## src/rtl/riscv_pkg.sv

```systemverilog
// ---------------------------------------------------------------------------
// riscv_pkg
// Shared RV32 definitions: base opcodes, immediate-type select codes,
// instruction classes, write-back source codes and the multicycle
// controller state encoding. Imported by the controller, the class decoder
// and the immediate generator.
// ---------------------------------------------------------------------------
package riscv_pkg;

  // Base opcodes (inst[6:0])
  localparam logic [6:0] OPC_LOAD   = 7'b0000011;
  localparam logic [6:0] OPC_STORE  = 7'b0100011;
  localparam logic [6:0] OPC_BRANCH = 7'b1100011;
  localparam logic [6:0] OPC_JAL    = 7'b1101111;
  localparam logic [6:0] OPC_JALR   = 7'b1100111;
  localparam logic [6:0] OPC_OP_IMM = 7'b0010011;
  localparam logic [6:0] OPC_OP     = 7'b0110011;
  localparam logic [6:0] OPC_LUI    = 7'b0110111;
  localparam logic [6:0] OPC_AUIPC  = 7'b0010111;

  // One-hot immediate select: bit4=I, bit3=S, bit2=B, bit1=J, bit0=U
  localparam logic [4:0] IMM_NONE = 5'b00000;
  localparam logic [4:0] IMM_I    = 5'b10000;
  localparam logic [4:0] IMM_S    = 5'b01000;
  localparam logic [4:0] IMM_B    = 5'b00100;
  localparam logic [4:0] IMM_J    = 5'b00010;
  localparam logic [4:0] IMM_U    = 5'b00001;

  // Write-back source select
  localparam logic [1:0] WB_ALU = 2'b00;
  localparam logic [1:0] WB_MEM = 2'b01;
  localparam logic [1:0] WB_PC4 = 2'b10;

  typedef enum logic [2:0] {
    ST_FETCH  = 3'd0,
    ST_DECODE = 3'd1,
    ST_EXEC   = 3'd2,
    ST_MEM    = 3'd3,
    ST_WB     = 3'd4,
    ST_TRAP   = 3'd5
  } state_t;

  // Control-flow class of an instruction; ALU covers OP, OP-IMM, LUI, AUIPC
  typedef enum logic [2:0] {
    CLS_ALU     = 3'd0,
    CLS_LOAD    = 3'd1,
    CLS_STORE   = 3'd2,
    CLS_BRANCH  = 3'd3,
    CLS_JUMP    = 3'd4,
    CLS_ILLEGAL = 3'd5
  } inst_class_t;

endpackage

```

## src/rtl/inst_class_dec.sv

```systemverilog
// ---------------------------------------------------------------------------
// inst_class_dec
// Combinational opcode decoder: maps inst[6:0] to an instruction class and
// the one-hot immediate-type select.
//   opcode_i   : inst[6:0]
//   class_o    : instruction class (CLS_ILLEGAL for unsupported opcodes)
//   imm_type_o : one-hot immediate select (IMM_NONE for R-type / illegal)
// ---------------------------------------------------------------------------
module inst_class_dec
  import riscv_pkg::*;
(
  input  logic [6:0]  opcode_i,
  output inst_class_t class_o,
  output logic [4:0]  imm_type_o
);

  always_comb begin
    // NOTE: every output gets a default before the case so no path leaves
    // a variable unassigned, which would infer a latch.
    class_o    = CLS_ILLEGAL;
    imm_type_o = IMM_NONE;
    case (opcode_i)
      OPC_LOAD:   begin class_o = CLS_LOAD;   imm_type_o = IMM_I; end
      OPC_OP_IMM: begin class_o = CLS_ALU;    imm_type_o = IMM_I; end
      OPC_JALR:   begin class_o = CLS_JUMP;   imm_type_o = IMM_I; end
      OPC_STORE:  begin class_o = CLS_STORE;  imm_type_o = IMM_S; end
      OPC_BRANCH: begin class_o = CLS_BRANCH; imm_type_o = IMM_B; end
      OPC_JAL:    begin class_o = CLS_JUMP;   imm_type_o = IMM_J; end
      OPC_LUI:    begin class_o = CLS_ALU;    imm_type_o = IMM_U; end
      OPC_AUIPC:  begin class_o = CLS_ALU;    imm_type_o = IMM_U; end
      OPC_OP:     begin class_o = CLS_ALU;    imm_type_o = IMM_NONE; end
      default:    ;
    endcase
  end

endmodule

```

## src/rtl/multicycle_ctrl.sv

```systemverilog
// ---------------------------------------------------------------------------
// multicycle_ctrl
// Control FSM for a multicycle RV32 datapath:
// FETCH -> DECODE -> EXEC -> [MEM] -> [WB] -> FETCH, with a sticky TRAP on
// illegal opcodes or on a memory request waiting MEM_TIMEOUT cycles.
//   clk_i, rst_i       : clock, asynchronous active-high reset
//   inst_i             : instruction register contents
//   mem_ready_i        : memory completion (only honoured in FETCH/MEM)
//   branch_taken_i     : ALU branch condition
//   imm_type_o         : one-hot immediate select, registered in DECODE
//   mem_req_o/mem_we_o : memory request / write
//   ir_we_o, reg_we_o, pc_we_o : IR, register file and PC load strobes
//   pc_sel_o           : 0 = PC+4, 1 = ALU target
//   wb_sel_o           : 00 = ALU, 01 = memory, 10 = PC+4
//   retire_o, trap_o   : instruction-complete pulse, sticky fault
//   state_o            : current state, for debug
// ---------------------------------------------------------------------------
module multicycle_ctrl
  import riscv_pkg::*;
#(
  parameter int MEM_TIMEOUT = 16
) (
  input  logic        clk_i,
  input  logic        rst_i,
  input  logic [31:0] inst_i,
  input  logic        mem_ready_i,
  input  logic        branch_taken_i,
  output logic [4:0]  imm_type_o,
  output logic        mem_req_o,
  output logic        mem_we_o,
  output logic        ir_we_o,
  output logic        reg_we_o,
  output logic        pc_we_o,
  output logic        pc_sel_o,
  output logic        retire_o,
  output logic        trap_o,
  output logic [1:0]  wb_sel_o,
  output logic [2:0]  state_o
);

  localparam int CNT_W = $clog2(MEM_TIMEOUT + 1);

  state_t            r_state, w_state_next;
  inst_class_t       r_class, w_dec_class;
  logic [4:0]        r_imm_type, w_dec_imm;
  logic [CNT_W-1:0]  r_wait_cnt;
  logic              w_mem_phase, w_wait, w_timeout, w_enter_mem_phase;
  logic              w_unused_inst;

  inst_class_dec u_dec (
    .opcode_i   (inst_i[6:0]),
    .class_o    (w_dec_class),
    .imm_type_o (w_dec_imm)
  );

  // Operand fields are consumed by the datapath, not by this controller.
  assign w_unused_inst = ^inst_i[31:7];

  // A request is outstanding in FETCH and MEM; kept out of the output
  // process so the timeout term does not loop back through it.
  assign w_mem_phase = !rst_i && (r_state == ST_FETCH || r_state == ST_MEM);
  assign w_wait      = w_mem_phase && !mem_ready_i;
  // This wait cycle is the one that brings the count to MEM_TIMEOUT.
  assign w_timeout   = w_wait && (r_wait_cnt == CNT_W'(MEM_TIMEOUT - 1));
  assign w_enter_mem_phase = (w_state_next != r_state) &&
                             (w_state_next == ST_FETCH || w_state_next == ST_MEM);

  // NOTE: sequential state uses non-blocking assignments so every register
  // samples pre-edge values regardless of statement order.
  always_ff @(posedge clk_i or posedge rst_i) begin
    if (rst_i) begin
      r_state    <= ST_FETCH;
      r_class    <= CLS_ALU;
      r_imm_type <= IMM_NONE;
      r_wait_cnt <= '0;
    end else begin
      r_state <= w_state_next;
      // Class and immediate select are captured once per instruction so
      // later states do not depend on inst_i staying stable.
      if (r_state == ST_DECODE) begin
        r_class    <= w_dec_class;
        r_imm_type <= w_dec_imm;
      end
      if (w_enter_mem_phase) begin
        r_wait_cnt <= '0;
      end else if (w_wait) begin
        r_wait_cnt <= r_wait_cnt + CNT_W'(1);
      end
    end
  end

  always_comb begin
    w_state_next = r_state;
    mem_req_o    = 1'b0;
    mem_we_o     = 1'b0;
    ir_we_o      = 1'b0;
    reg_we_o     = 1'b0;
    pc_we_o      = 1'b0;
    pc_sel_o     = 1'b0;
    retire_o     = 1'b0;
    trap_o       = 1'b0;
    wb_sel_o     = WB_ALU;
    // Outputs are gated by reset so an aborted operation strobes nothing.
    if (!rst_i) begin
      case (r_state)
        ST_FETCH: begin
          mem_req_o = 1'b1;
          if (mem_ready_i) begin
            ir_we_o      = 1'b1;
            w_state_next = ST_DECODE;
          end else if (w_timeout) begin
            w_state_next = ST_TRAP;
          end
        end
        ST_DECODE: begin
          w_state_next = (w_dec_class == CLS_ILLEGAL) ? ST_TRAP : ST_EXEC;
        end
        ST_EXEC: begin
          case (r_class)
            CLS_LOAD, CLS_STORE: w_state_next = ST_MEM;
            CLS_BRANCH: begin
              pc_we_o      = 1'b1;
              pc_sel_o     = branch_taken_i;
              retire_o     = 1'b1;
              w_state_next = ST_FETCH;
            end
            default: w_state_next = ST_WB;
          endcase
        end
        ST_MEM: begin
          mem_req_o = 1'b1;
          mem_we_o  = (r_class == CLS_STORE);
          if (mem_ready_i) begin
            if (r_class == CLS_STORE) begin
              pc_we_o      = 1'b1;
              retire_o     = 1'b1;
              w_state_next = ST_FETCH;
            end else begin
              w_state_next = ST_WB;
            end
          end else if (w_timeout) begin
            w_state_next = ST_TRAP;
          end
        end
        ST_WB: begin
          reg_we_o     = 1'b1;
          pc_we_o      = 1'b1;
          retire_o     = 1'b1;
          w_state_next = ST_FETCH;
          case (r_class)
            CLS_LOAD: wb_sel_o = WB_MEM;
            CLS_JUMP: begin
              wb_sel_o = WB_PC4;
              pc_sel_o = 1'b1;
            end
            default:  wb_sel_o = WB_ALU;
          endcase
        end
        ST_TRAP: trap_o = 1'b1;
        default: w_state_next = ST_TRAP;
      endcase
    end
  end

  assign imm_type_o = r_imm_type;
  assign state_o    = r_state;

endmodule

```

## config.mk

```make
export PLATFORM = ihp-sg13g2
export DESIGN_NAME = multicycle_ctrl
export DESIGN_NICKNAME = d
export VERILOG_FILES = /design/src/rtl/riscv_pkg.sv /design/src/rtl/inst_class_dec.sv /design/src/rtl/multicycle_ctrl.sv
export SDC_FILE = /design/constraint.sdc
export NUM_CORES = 1
export LEC_CHECK = 0
export BUFFER_PORTS_ARGS = -buffer_cell sg13g2_buf_1
export CAP_MARGIN = 10
export CORE_MARGIN = 20
export CORE_UTILIZATION = 50
export CTS_BUF_LIST = sg13g2_buf_8
export DETAILED_ROUTE_END_ITERATION = 8
export GPL_ROUTABILITY_DRIVEN = 1
export PLACE_DENSITY = 0.85
export SLEW_MARGIN = 10
export SYNTH_ARGS = -nofsm -noshare
export SYNTH_HDL_FRONTEND = slang
export SYNTH_SLANG_ARGS = --single-unit
```

## constraint.sdc

```tcl
create_clock -name clk_i -period 1.68 [get_ports clk_i]
set_clock_uncertainty 0.1 [all_clocks]
set_input_delay 0.168 -clock clk_i [delete_from_list [all_inputs] [get_ports clk_i]]
set_output_delay 0.168 -clock clk_i [all_outputs]
set_load 0.1 [all_outputs]
```

Word-level counts from Yosys, hierarchy flattened --
Index checks and enable logic that the tools add are counted. W data, S select, Z words.
Word-level totals: output and inout bits 18, memory bits (writable) 0, memories 0, logic and storage cells 79, register bits 16, input bits 36, bits in read-only memories 0, latch bits 0
Cells by class: order comparisons 0, reduce and logical (&&, ||, !) cells 17, multiply operators 0, shifts and indexed selects 0, divide/modulo/power cells 0, equality and inequality tests 22, mux-type cells 35, $add $sub $neg 1, bitwise logic cells 0
Operators by type and width (number):
- $pmux W5 S5 | 1
- $eq A7 B6 Y1 const B | 3
- $eq A7 B7 Y1 const B | 3
- $mux W1 | 18
- $mux W3 | 6
- $pmux W3 S6 | 1
- $eq A3 B2 Y1 const B | 5
- $pmux W3 S5 | 1
- $eq A7 B5 Y1 const B | 2
- $eq A3 B3 Y1 const B | 4
- $mux W5 | 2
- $reduce_or A2 Y1 | 4
- $eq A7 B2 Y1 const B | 1
- $eq A3 B1 Y1 const B | 2
- $logic_not A3 Y1 | 2
- $pmux W3 S2 | 1
- $add A5 B1 Y5 const B | 1
- $eq A5 B4 Y1 const B | 1
- $logic_and A1 B1 Y1 | 4
- $mux W2 | 2
- $pmux W2 S2 | 1
- $reduce_or A4 Y1 | 1
- $ne A3 B3 Y1 | 1
- $pmux W1 S3 | 1
- 5 further kinds | 7

Depth between registers and ports, before layout --
Gate-level depths: netlist of run 1.
word-level depth 13, depth in mapped cells 8, mapped depth without buffers 6

Cells and area by module --
From an unflattened synthesis of run 1, not the netlist that was laid out.
Second synthesis, totals: cells, all modules 138, area total of the unflattened synthesis 2064.6 µm²
Modules (own cells, without submodules):
- multicycle_ctrl | cells each 116, seq. area each 783.8 µm², instances 1, area an instance 1837.9 µm²
- inst_class_dec | cells each 22, seq. area each 0.0 µm², instances 1, area an instance 226.7 µm²

Worst setup path after synthesis of run 1 --
Ideal clock, no wire load.
path type register to output, start point reg r_state[0] (netlist: state_o[0]), end point out pc_sel_o, path buffers 1, setup slack -1.699 ns, cell stages (with the launch flop) 7, arrival time 3.111 ns, data required time 1.412 ns, path through dfrbpq_1 > buf_8 > or2_2 > nor2_1 > nand2b_1 > nor3_1 > or2_1
On the way: word-level cells in the longest chain between the ends 3, elaborated cells between the ends (all ways) 4, classes of those cells eq/ne: 2; mux: 2
RTL lines:
- start, declared | RTL line multicycle_ctrl.sv:43 | state_t r_state, w_state_next;
- start signal, assigned | RTL line multicycle_ctrl.sv:77 | r_state <= w_state_next;
- $eq A3 B3 Y1 or $eq A3 B2 Y1 (tied branches) | RTL line multicycle_ctrl.sv:105 | case (r_state)
- $pmux W1 S2 * | RTL line multicycle_ctrl.sv:105
- $mux W1 * | RTL line multicycle_ctrl.sv:104 | if (!rst_i) begin
- end, declared | RTL line multicycle_ctrl.sv:34 | output logic pc_sel_o,
Every way passes the cells marked *; elsewhere a longest branch is shown, timed or not.

==> flow_summary_export.csv, run 1 <==
group,metric,value,unit
setup_path,cpPeakStageDelay,0.29,ns
timing,finalCritPeriodShare,97.5,%
cts,cts_tree,"built",
drt,drc,0,
power_and_ir_drop,p_leak,90.3,nW
timing,slew_headroom,83.2,%
cts,clockBufferDepth,2,
timing,rsz0062_at_grt,"true",
setup_path,crit_chain,"nand3b_1 > or4_2 > a221oi_1 > or4_1 > and2_1 > nor3_2 > buf_8",
power_and_ir_drop,p_switching,0.330,mW
run_status,outcome,"complete, no violations",
cells_and_area,regArea,797,um^2
logic_synthesis,syn-instance-count,141,
global_route,metal4_usage,0.598,%
setup_path,critPathLaunchType,"register",
setup_path,slowest_stage,"or4_2",
global_route,grt_pass1_vias,1174,
cells_and_area,antenna_cells,0,
cts,cts-root-buf,"buf_8",
logic_synthesis,synthFlopType,"dfrbpq_1",
cells_and_area,syn_to_final_growth,31.3,%
drt,metal2_length,2.43,mm
timing,tns,0,ns
power_and_ir_drop,power.internal,0.899,mW
logic_synthesis,synth-seq-cells,16,
global_route,overflow,0,
cells_and_area,layout.nets,230,
cells_and_area,drive_gt1_share,20.5,%
drt,via_per_inst,6.24,
power_and_ir_drop,combinationalPowerShare,19.9,%
placement,gp_congestion,0.545,
power_and_ir_drop,swShare,26.8,%
drt,wl_metal4,331,um
drt,drt-initial-drc-count,161,
setup_path,r2r-start,"state_o[1]",
setup_path,arrival,1.37,ns
global_route,grt_max_degree,9,
global_route,gr-max-usage-layer,"Metal2",
power_and_ir_drop,finalPower,1.23,mW
cts,numCtsBuffers,5,
floorplanning,initial_core_util,52.5,%
cts,clock-sinks,16,
cells_and_area,fillers,190,
drt,antenna_left,0,
floorplanning,core_region_area,3800,um^2
timing,finalCriticalPeriod,1.64,ns
setup_path,critPathKind,"reg -> out",
timing,finalHoldViolations,0,
floorplanning,die_x,103,um
logic_synthesis,ys_types,32,
floorplanning,io_pins,54,
cts,insertion_delay,0.14,ns
worst_hold_path,hold_path.class,"in -> reg",
global_route,use_metal2,16.3,%
setup_path,r2r-end,"r_wait_cnt[0]",
logic_synthesis,yosysWarnings,1,
drt,num_vias,1217,
setup_path,rr_worst_depth,7,
drt,wirelength,4.65,mm
setup_path,crit_end,"pc_we_o",
timing,fmax,0.611,GHz
power_and_ir_drop,powerDensity,469,nW/um^2
power_and_ir_drop,seq_power_share,52.4,%
placement,dpl_cell_area,2390,um^2
cts,cts.clk_slew.worst_paths,0.03,ns
drt,wl_metal3,1.90,mm
floorplanning,rows,16,
global_route,antenna_found_initial,0,
drt,routedWlPerCell,23.9,um
power_and_ir_drop,clockPowerShare,27.7,%
power_and_ir_drop,peakVddDrop,4.25,mV
logic_synthesis,synth_nets,177,
placement,port_buffers,28,
global_route,metal3_usage,8.82,%
logic_synthesis,syn_avg_cell_area,14.2,um^2
floorplanning,fp.dieArea,10600,um^2
setup_path,cp.required,1.41,ns
setup_path,end_kind,"output port",
cells_and_area,fin_area,2620,um^2
logic_synthesis,synth-seq-area-share,39.3,%
setup_path,r2r_slack,0.26,ns
floorplanning,tap_cells,0,
floorplanning,die_h,103,um
timing,tightest_slew,0.421,ns
global_route,grt_usage,6.16,%
global_route,grt_pass1_wl,7.21,mm
job,max-cap-violations,0,
timing,setup_violations,0,
drt,drt_pass1_iterations,4,
cts,htreeDepth,2,
logic_synthesis,mappedNetlistArea,2000,um^2
setup_path,critPathLaunch,"r_wait_cnt[4]",
setup_path,worstPathMaxFanout,3,
timing,report.final.slew_viol_count,0,
placement,dpl.hpwl,3.58,mm
timing,drv_fanout,0,
cells_and_area,multi_input_area,1150,um^2
-- power groups by stage --
| stage | combinational [mW] | clock [mW] | sequential [mW] |
|---|---|---|---|
| floorplan | 0.0952 | 0 | 0.729 |
| global placement | 0.223 | 0 | 0.643 |
| detailed placement | 0.228 | 0 | 0.646 |
| CTS | 0.233 | 0.344 | 0.644 |
| global route | 0.259 | 0.360 | 0.651 |
| finish | 0.244 | 0.340 | 0.644 |
-- cell usage after synthesis (all sizes together) (5+ instances only) --
cell type	n	area share (%)
nor2	14	5.1
a21o	5	3.3
inv	11	3.0
nor3	10	4.5
dfrbpq	16	39
a21oi	9	4.4
nor2b	7	3.4
o21ai	7	3.2
nand3	5	2.3
nand2	14	5.1
-- cells in the final DEF, fill, tap and decap left out, types with 5 or more instances in the layout --
master     n
o21ai_1    7
inv_1     13
a21oi_1    8
dfrbpq_1   9
dfrbpq_2   7
buf_8     10
nor2_1    12
nor2b_1    6
nor3_1     6
nand3_1    5
nand2_1   14
buf_1     38
-- sequential cells by signal, summed over array words and instances (netlist names) --
register    cells
r_class         3
imm_type_o      5
state_o         3
r_wait_cnt      5
-- worst min path at each step --
stage | startpoint | endpoint | cells past startpoint
floorplan | inst_i[3] | imm_type_o[1] | 2
global placement | imm_type_o[2] | imm_type_o[2] | 2
detailed placement | imm_type_o[2] | imm_type_o[2] | 2
CTS | inst_i[3] | imm_type_o[1] | 3
global route | inst_i[3] | imm_type_o[1] | 3
finish | inst_i[3] | imm_type_o[1] | 3
-- critical path: cells and delay by family, from the launching register on --
family                 cells  cell delay (ns)
AND/OR/NAND/NOR            5             0.73
flip-flops                 1             0.20
AO/OA/AOI/OAI              1             0.18
buffers and inverters      1             0.12
-- per-layer routing --
layer | vias to the layer above | share of wire, %
Metal5 | - | 0
Metal2 | 552 | 52
Metal4 | 0 | 7.1
Metal3 | 53 | 41
Metal1 | 612 | -
-- stage by stage --
stage / instances / worst slack, ns / hold slack, ns / utilization, %
after floorplan: 141 / -0.632 / 0.173 / -
after global placement: 178 / 0.0559 / 0.176 / 62.9
after detailed placement: 178 / 0.0201 / 0.178 / 62.9
after CTS: 188 / 0.00943 / 0.0996 / 67.1
after global routing: 195 / -0.0391 / 0.115 / 68.9
final: 195 / 0.0426 / 0.108 / 68.9
-- cell type report --
cell class,instances,share of cell area (%)
inverter,11,2.35
clock buffer,5,4.50
clock inverter,3,0.623
multi-input combinational,110,44.0
timing repair buffer,50,18.1
sequential,16,30.4
-- what timing repair did --
action / 4_1_cts / 5_1_grt
setup buffers: 2 / 7
pin swaps: 2 / 7
gates resized for setup: 1 / 7
setup endpoints to repair: 2 / 2
hold buffers: 0 / 0
-- cell families after synthesis --
kind of cell,synth area share [%]
and+or+nand+nor,33.7
AOI/OAI and AO/OA,15.4
DFF,39.3
buffers and inverters,5.64
xor gates and xnor gates,5.09
muxes,0.909
No activity file was read; power rests on OpenSTA's default activity.
==> run 2, diff against run 1 <==
--- a/config.mk
+++ b/config.mk
@@ -5,14 +5,15 @@
 export SDC_FILE = /design/constraint.sdc
 export NUM_CORES = 1
 export LEC_CHECK = 0
+export ABC_AREA = 1
 export BUFFER_PORTS_ARGS = -buffer_cell sg13g2_buf_1
 export CAP_MARGIN = 10
 export CORE_MARGIN = 20
-export CORE_UTILIZATION = 50
+export CORE_UTILIZATION = 49
 export CTS_BUF_LIST = sg13g2_buf_8
 export DETAILED_ROUTE_END_ITERATION = 8
 export GPL_ROUTABILITY_DRIVEN = 1
-export PLACE_DENSITY = 0.85
+export PLACE_DENSITY = 0.84
 export SLEW_MARGIN = 10
 export SYNTH_ARGS = -nofsm -noshare
 export SYNTH_HDL_FRONTEND = slang
==> run 2 against run 1 <==
Global-route usage shrank 0.54 points. Core utilization shrank 0.61 points. Combinational power grew 68%. First-iteration DRC count shrank 47%. Clock power shrank 2%. Non-clock buffer count shrank 16. Final cell count shrank 4.6%. Critical path type is now reg -> reg. Largest power group unchanged. Fmax grew 6.2%. Area after synthesis shrank 5.5%. Highest routed layer unchanged. Hold slack gained 0.048 ns.
==> flow_summary_export.csv, run 2 <==
group,metric,value,unit
placement,gp_congestion,0.561,
floorplanning,die_h,102,um
drt,wl_metal3,1.91,mm
global_route,grt_pass1_vias,1080,
cells_and_area,layout_commonest_cell,"buf_1",
placement,dpl_cell_area,2240,um^2
global_route,antenna_found_initial,0,
cts,insertion_delay,0.14,ns
drt,drt-initial-drc-count,85,
setup_path,critPathLaunchType,"register",
cells_and_area,syn_to_final_growth,26.1,%
timing,slew_headroom,82.9,%
setup_path,end_kind,"register",
timing,tightest_slew,0.429,ns
drt,drc,0,
logic_synthesis,ys_types,23,
cts,htreeDepth,2,
cells_and_area,final_util,68.3,%
logic_synthesis,synth_common_cells,"21 x nand2_1, 19 x inv_1, 16 x dfrbpq_1, 16 x nand3_1, 14 x nor2_1",
placement,place_inst,178,
global_route,overflow,0,
logic_synthesis,syn-instance-count,146,
cts,hold_buffers,0,
logic_synthesis,syn_avg_cell_area,12.9,um^2
floorplanning,die_x,102,um
placement,port_buffers,28,
logic_synthesis,synth.most_common_cell,"nand2_1",
logic_synthesis,netlist.top_cell.by_area,"dfrbpq_1",
cells_and_area,fin_cells,186,
cells_and_area,layout.nets,221,
cts,clock-sinks,16,
setup_path,crit_chain,"inv_4 > nor2_2 > nand3_1 > nand2_2 > nand3_1 > nand2_1 > nand3_1 > nand2_2 > nand2_2 > nand2_2 > nand2_2 > nor2b_2 > nor2b_1",
drt,wl_metal4,162,um
logic_synthesis,synth-seq-area-share,41.5,%
drt,antenna_left,0,
job,max-cap-violations,0,
cells_and_area,fin_area,2380,um^2
timing,finalHoldViolations,0,
floorplanning,initial_core_util,54.2,%
floorplanning,rows,15,
timing,finalCritPeriodShare,91.8,%
logic_synthesis,synth_nets,182,
drt,wirelength,3.94,mm
drt,drt_pass1_iterations,4,
setup_path,r2r_slack,0.14,ns
cells_and_area,antenna_cells,0,
floorplanning,core_region_area,3480,um^2
timing,finalCriticalPeriod,1.54,ns
logic_synthesis,yosysWarnings,1,
logic_synthesis,mappedNetlistArea,1890,um^2
worst_hold_path,hold_path.class,"in -> reg",
floorplanning,tap_cells,0,
cells_and_area,layout_common_cells,"28 x buf_1, 21 x inv_1, 19 x nand2_1, 16 x nand3_1",
timing,report.final.slew_viol_count,0,
timing,drv_fanout,0,
cts,cts_resized,0,
cts,cts_setup_buffers,0,
timing,layout_setup_ws,0.138,ns
power_and_ir_drop,p_leak,83.6,nW
cts,cts_tree,"built",
logic_synthesis,synth-seq-cells,16,
run_status,outcome,"complete, no violations",
floorplanning,io_pins,54,
setup_path,crit_top_cell,"nand2_2",
logic_synthesis,synthFlopType,"dfrbpq_1",
setup_path,cp.required,1.60,ns
drt,via_per_inst,5.81,
timing,fmax,0.649,GHz
setup_path,slowest_stage,"dfrbpq_2",
placement,dpl.hpwl,3.24,mm
logic_synthesis,synth.top_cell.area_share,41.5,%
drt,metal2_length,1.87,mm
drt,routedWlPerCell,21.2,um
global_route,grt_max_degree,8,
setup_path,critPathKind,"reg -> reg",
power_and_ir_drop,peakVddDrop,7.16,mV
timing,rsz0062_at_grt,"false",
timing,setup_violations,0,
drt,num_vias,1081,
cts,cts.clk_slew.worst_paths,0.03,ns
cts,numCtsBuffers,5,
cts,cts-root-buf,"buf_8",
setup_path,arrival,1.46,ns
setup_path,cpPeakStageDelay,0.22,ns
setup_path,worstPathMaxFanout,5,
global_route,grt_usage,5.62,%
cells_and_area,drive_gt1_share,19.4,%
placement,dp_slack,0.114,ns
cts,clockBufferDepth,2,
global_route,grt_pass1_wl,6.46,mm
logic_synthesis,synthTopCellsByArea,"dfrbpq_1 42%, nand2_1 8.1%, nand3_1 7.7%",
power_and_ir_drop,powerDensity,584,nW/um^2
floorplanning,fp.dieArea,10400,um^2
run 2: path summary, 6_finish.rpt:
kind	startpoint	end	depth (start not counted)
max in group asynchronous	rst_i	r_class[2]	4
max	state_o[1]	r_wait_cnt[0]	13
min	inst_i[3]	imm_type_o[1]	3
min reg2reg	imm_type_o[2]	imm_type_o[2]	2
min in group asynchronous	rst_i	state_o[0]	3
max reg2reg	state_o[1]	r_wait_cnt[0]	13
run 2: cells by family (layout without fill, tap and decap cells):
logic type / Yosys count / count (layout) / synth area share, %
AOI/OAI and AO/OA: 21 / 21 / 10.6
xor gates and xnor gates: 2 / 2 / 1.54
DFF: 16 / 16 / 41.5
and+or+nand+nor: 83 / 83 / 38.6
buffers and inverters: 24 / 64 / 7.79
run 2: metal layers:
layer	up-vias	global-route usage [%]	part of all wire, %
Metal3	35	9.05	48
Metal5	-	0	0
Metal2	478	14.0	48
Metal4	0	0	4.1
Metal1	568	-	-
run 2: through the flow:
step                power, mW  hold slack (ns)  TNS [ns]
CTS                      1.40            0.149         0
floorplan               0.966            0.171     -2.88
finish                   1.39            0.156         0
global placement         1.04            0.184         0
detailed placement       1.06            0.186         0
global route             1.45            0.168         0
run 2: cell type report:
type | instances | area [um^2]
Clock inverter | 3 | 16.3
Timing Repair Buffer | 34 | 321
Inverter | 22 | 138
Clock buffer | 5 | 118
Sequential cell | 16 | 789
Fill cell | 180 | 1100
Multi-Input combinational cell | 106 | 996
run 2: power by group:
part / switching (mW) / internal (mW)
clock network: 0.110 / 0.224
logic: 0.309 / 0.102
registers: 0.0441 / 0.599
total: 0.463 / 0.925
run 2: critical path: cells and delay by family (launching register included):
family | cells | cell delay, ns
and+or+nand+nor | 12 | 1.04
buffers and inverters | 1 | 0.05
DFF | 1 | 0.22
==> run 3, diff against run 2 <==
--- a/config.mk
+++ b/config.mk
@@ -14,6 +14,7 @@
 export DETAILED_ROUTE_END_ITERATION = 8
 export GPL_ROUTABILITY_DRIVEN = 1
 export PLACE_DENSITY = 0.84
+export REMOVE_ABC_BUFFERS = 1
 export SLEW_MARGIN = 10
 export SYNTH_ARGS = -nofsm -noshare
 export SYNTH_HDL_FRONTEND = slang
==> constraint.sdc (replaced) <==
create_clock -name clk_i -period 1.68 [get_ports clk_i]
set_clock_uncertainty 0.1 [all_clocks]
set_input_delay 0.168 -clock clk_i [delete_from_list [all_inputs] [get_ports clk_i]]
set_output_delay 0.168 -clock clk_i [all_outputs]
set_load 0.05 [all_outputs]
==> run 3 against run 2 <==
Combinational power down 25%. Setup slack better by 0.063 ns. Register-to-register slack better by 0.07 ns. Final cell count down 2.2%. Non-clock buffer count down 1. Sequential power down 1%. First-iteration DRC count up 46%. Total power down 8.9%. Sequential share of layout area up 1.3 points. Critical path depth down 7. Count of clock-buffer cells in the layout unchanged. Highest routed layer unchanged.
==> flow_summary_export.csv, run 3 (synthesis results as in run 2) <==
group,metric,value,unit
cells_and_area,layout_commonest_cell,"buf_1",
cts,clockBufferDepth,2,
cts,htreeDepth,2,
setup_path,arrival,1.21,ns
floorplanning,io_pins,54,
floorplanning,initial_core_util,54.2,%
drt,num_vias,1050,
placement,dpl_cell_area,2140,um^2
cells_and_area,layout.nets,220,
placement,dpl.hpwl,3.18,mm
timing,fmax,0.676,GHz
floorplanning,die_h,102,um
cells_and_area,fin_area,2280,um^2
cts,cts_tree,"built",
global_route,overflow,0,
cts,cts_setup_buffers,0,
setup_path,critPathLaunchType,"register",
power_and_ir_drop,finalPower,1.26,mW
global_route,grt_pass1_vias,1058,
drt,drt-initial-drc-count,124,
run_status,outcome,"complete, no violations",
floorplanning,core_region_area,3480,um^2
cts,cts-root-buf,"buf_8",
worst_hold_path,hold_path.class,"in -> reg",
cells_and_area,drive_gt1_share,13.2,%
floorplanning,die_x,102,um
setup_path,end_kind,"output port",
floorplanning,fp.dieArea,10400,um^2
cts,insertion_delay,0.14,ns
timing,finalHoldViolations,0,
cells_and_area,final_util,65.3,%
cells_and_area,fin_cells,182,
drt,wirelength,3.77,mm
timing,whs,0.140,ns
job,max-cap-violations,0,
floorplanning,tap_cells,0,
cells_and_area,layout_common_cells,"31 x buf_1, 21 x nand2_1, 19 x inv_1, 16 x nand3_1, 15 x dfrbpq_1",
floorplanning,rows,15,
timing,report.final.slew_viol_count,0,
timing,rsz0062_at_grt,"false",
global_route,grt_max_degree,9,
setup_path,critPathKind,"reg -> out",
global_route,grt_usage,5.32,%
cells_and_area,antenna_cells,0,
timing,drv_fanout,0,
placement,port_buffers,28,
cts,numCtsBuffers,5,
timing,tightest_slew,0.231,ns
global_route,antenna_found_initial,0,
timing,slew_headroom,90.8,%
drt,routedWlPerCell,20.7,um
placement,gp_congestion,0.570,
power_and_ir_drop,p_leak,86.8,nW
drt,drc,0,
power_and_ir_drop,peakVddDrop,7.50,mV
cells_and_area,syn_to_final_growth,20.6,%
global_route,grt_pass1_wl,6.24,mm
drt,drt_pass1_iterations,4,
cts,clock-sinks,16,
drt,antenna_left,0,
cts,cts.clk_slew.worst_paths,0.02,ns
setup_path,worstPathMaxFanout,6,
drt,via_per_inst,5.77,
setup_path,cp.required,1.41,ns
timing,setup_violations,0,
power_and_ir_drop,powerDensity,555,nW/um^2
timing,finalCriticalPeriod,1.48,ns
timing,finalCritPeriodShare,88.0,%
placement,place_inst,177,
## run 3: cell types whose count changed in the layout (fill, tap and decap cells not counted), sizes merged
cell,before,now
buf,39,38
inv,25,22
## run 3: layer usage
| metal | wire, um | global-route usage, % | share of wire (%) | up-vias |
|---|---|---|---|---|
| Metal5 | 0 | 0 | 0 | - |
| Metal2 | 1870 | 13.6 | 50 | 465 |
| Metal3 | 1780 | 8.37 | 47 | 24 |
| Metal4 | 119 | 0 | 3.2 | 0 |
| Metal1 | - | - | - | 561 |
## run 3: worst max-delay path, cell delays in order, from the launching register on
cell and delay, ns:
dfrbpq_1 0.24, inv_1 0.12, nor4_2 0.15, inv_1 0.08, nor4_1 0.16, nand2b_1 0.11
buf_1 0.21
## run 3: final cells by class
type	instances	area, um^2
Fill cell	188	1210
Multi-Input combinational cell	106	967
Sequential cell	16	786
Clock buffer	5	118
Inverter	22	132
Timing Repair Buffer	33	272
## run 3: stage by stage
step	setup TNS, ns	worst slack [ns]
2_1_floorplan	-2.62	-1.02
5_1_grt	0	0.0358
4_1_cts	0	0.134
3_5_place_dp	0	0.174
6_report	0	0.201
3_3_place_gp	0	0.241
## run 3: worst paths after layout
path	to	depth (start not counted)	startpoint	slack (ns)
setup / recovery	pc_sel_o	6	state_o[2]	0.20
hold / removal	imm_type_o[0]	3	inst_i[2]	0.14
setup reg to reg	r_wait_cnt[0]	13	state_o[1]	0.21
hold reg to reg	imm_type_o[4]	2	imm_type_o[4]	0.19
max in group asynchronous	r_class[2]	5	rst_i	0.55
min in group asynchronous	r_wait_cnt[1]	3	rst_i	0.49
## run 3: report_power, final
group	switching, mW	internal [mW]
Sequential	0.0386	0.596
Combinational	0.217	0.0932
Clock	0.101	0.218
Total	0.356	0.907
## run 3: repair_timing
item | CTS | global route
setup endpoints to repair | 0 | 1
gates resized for setup | 0 | 2
hold buffers | 0 | 0
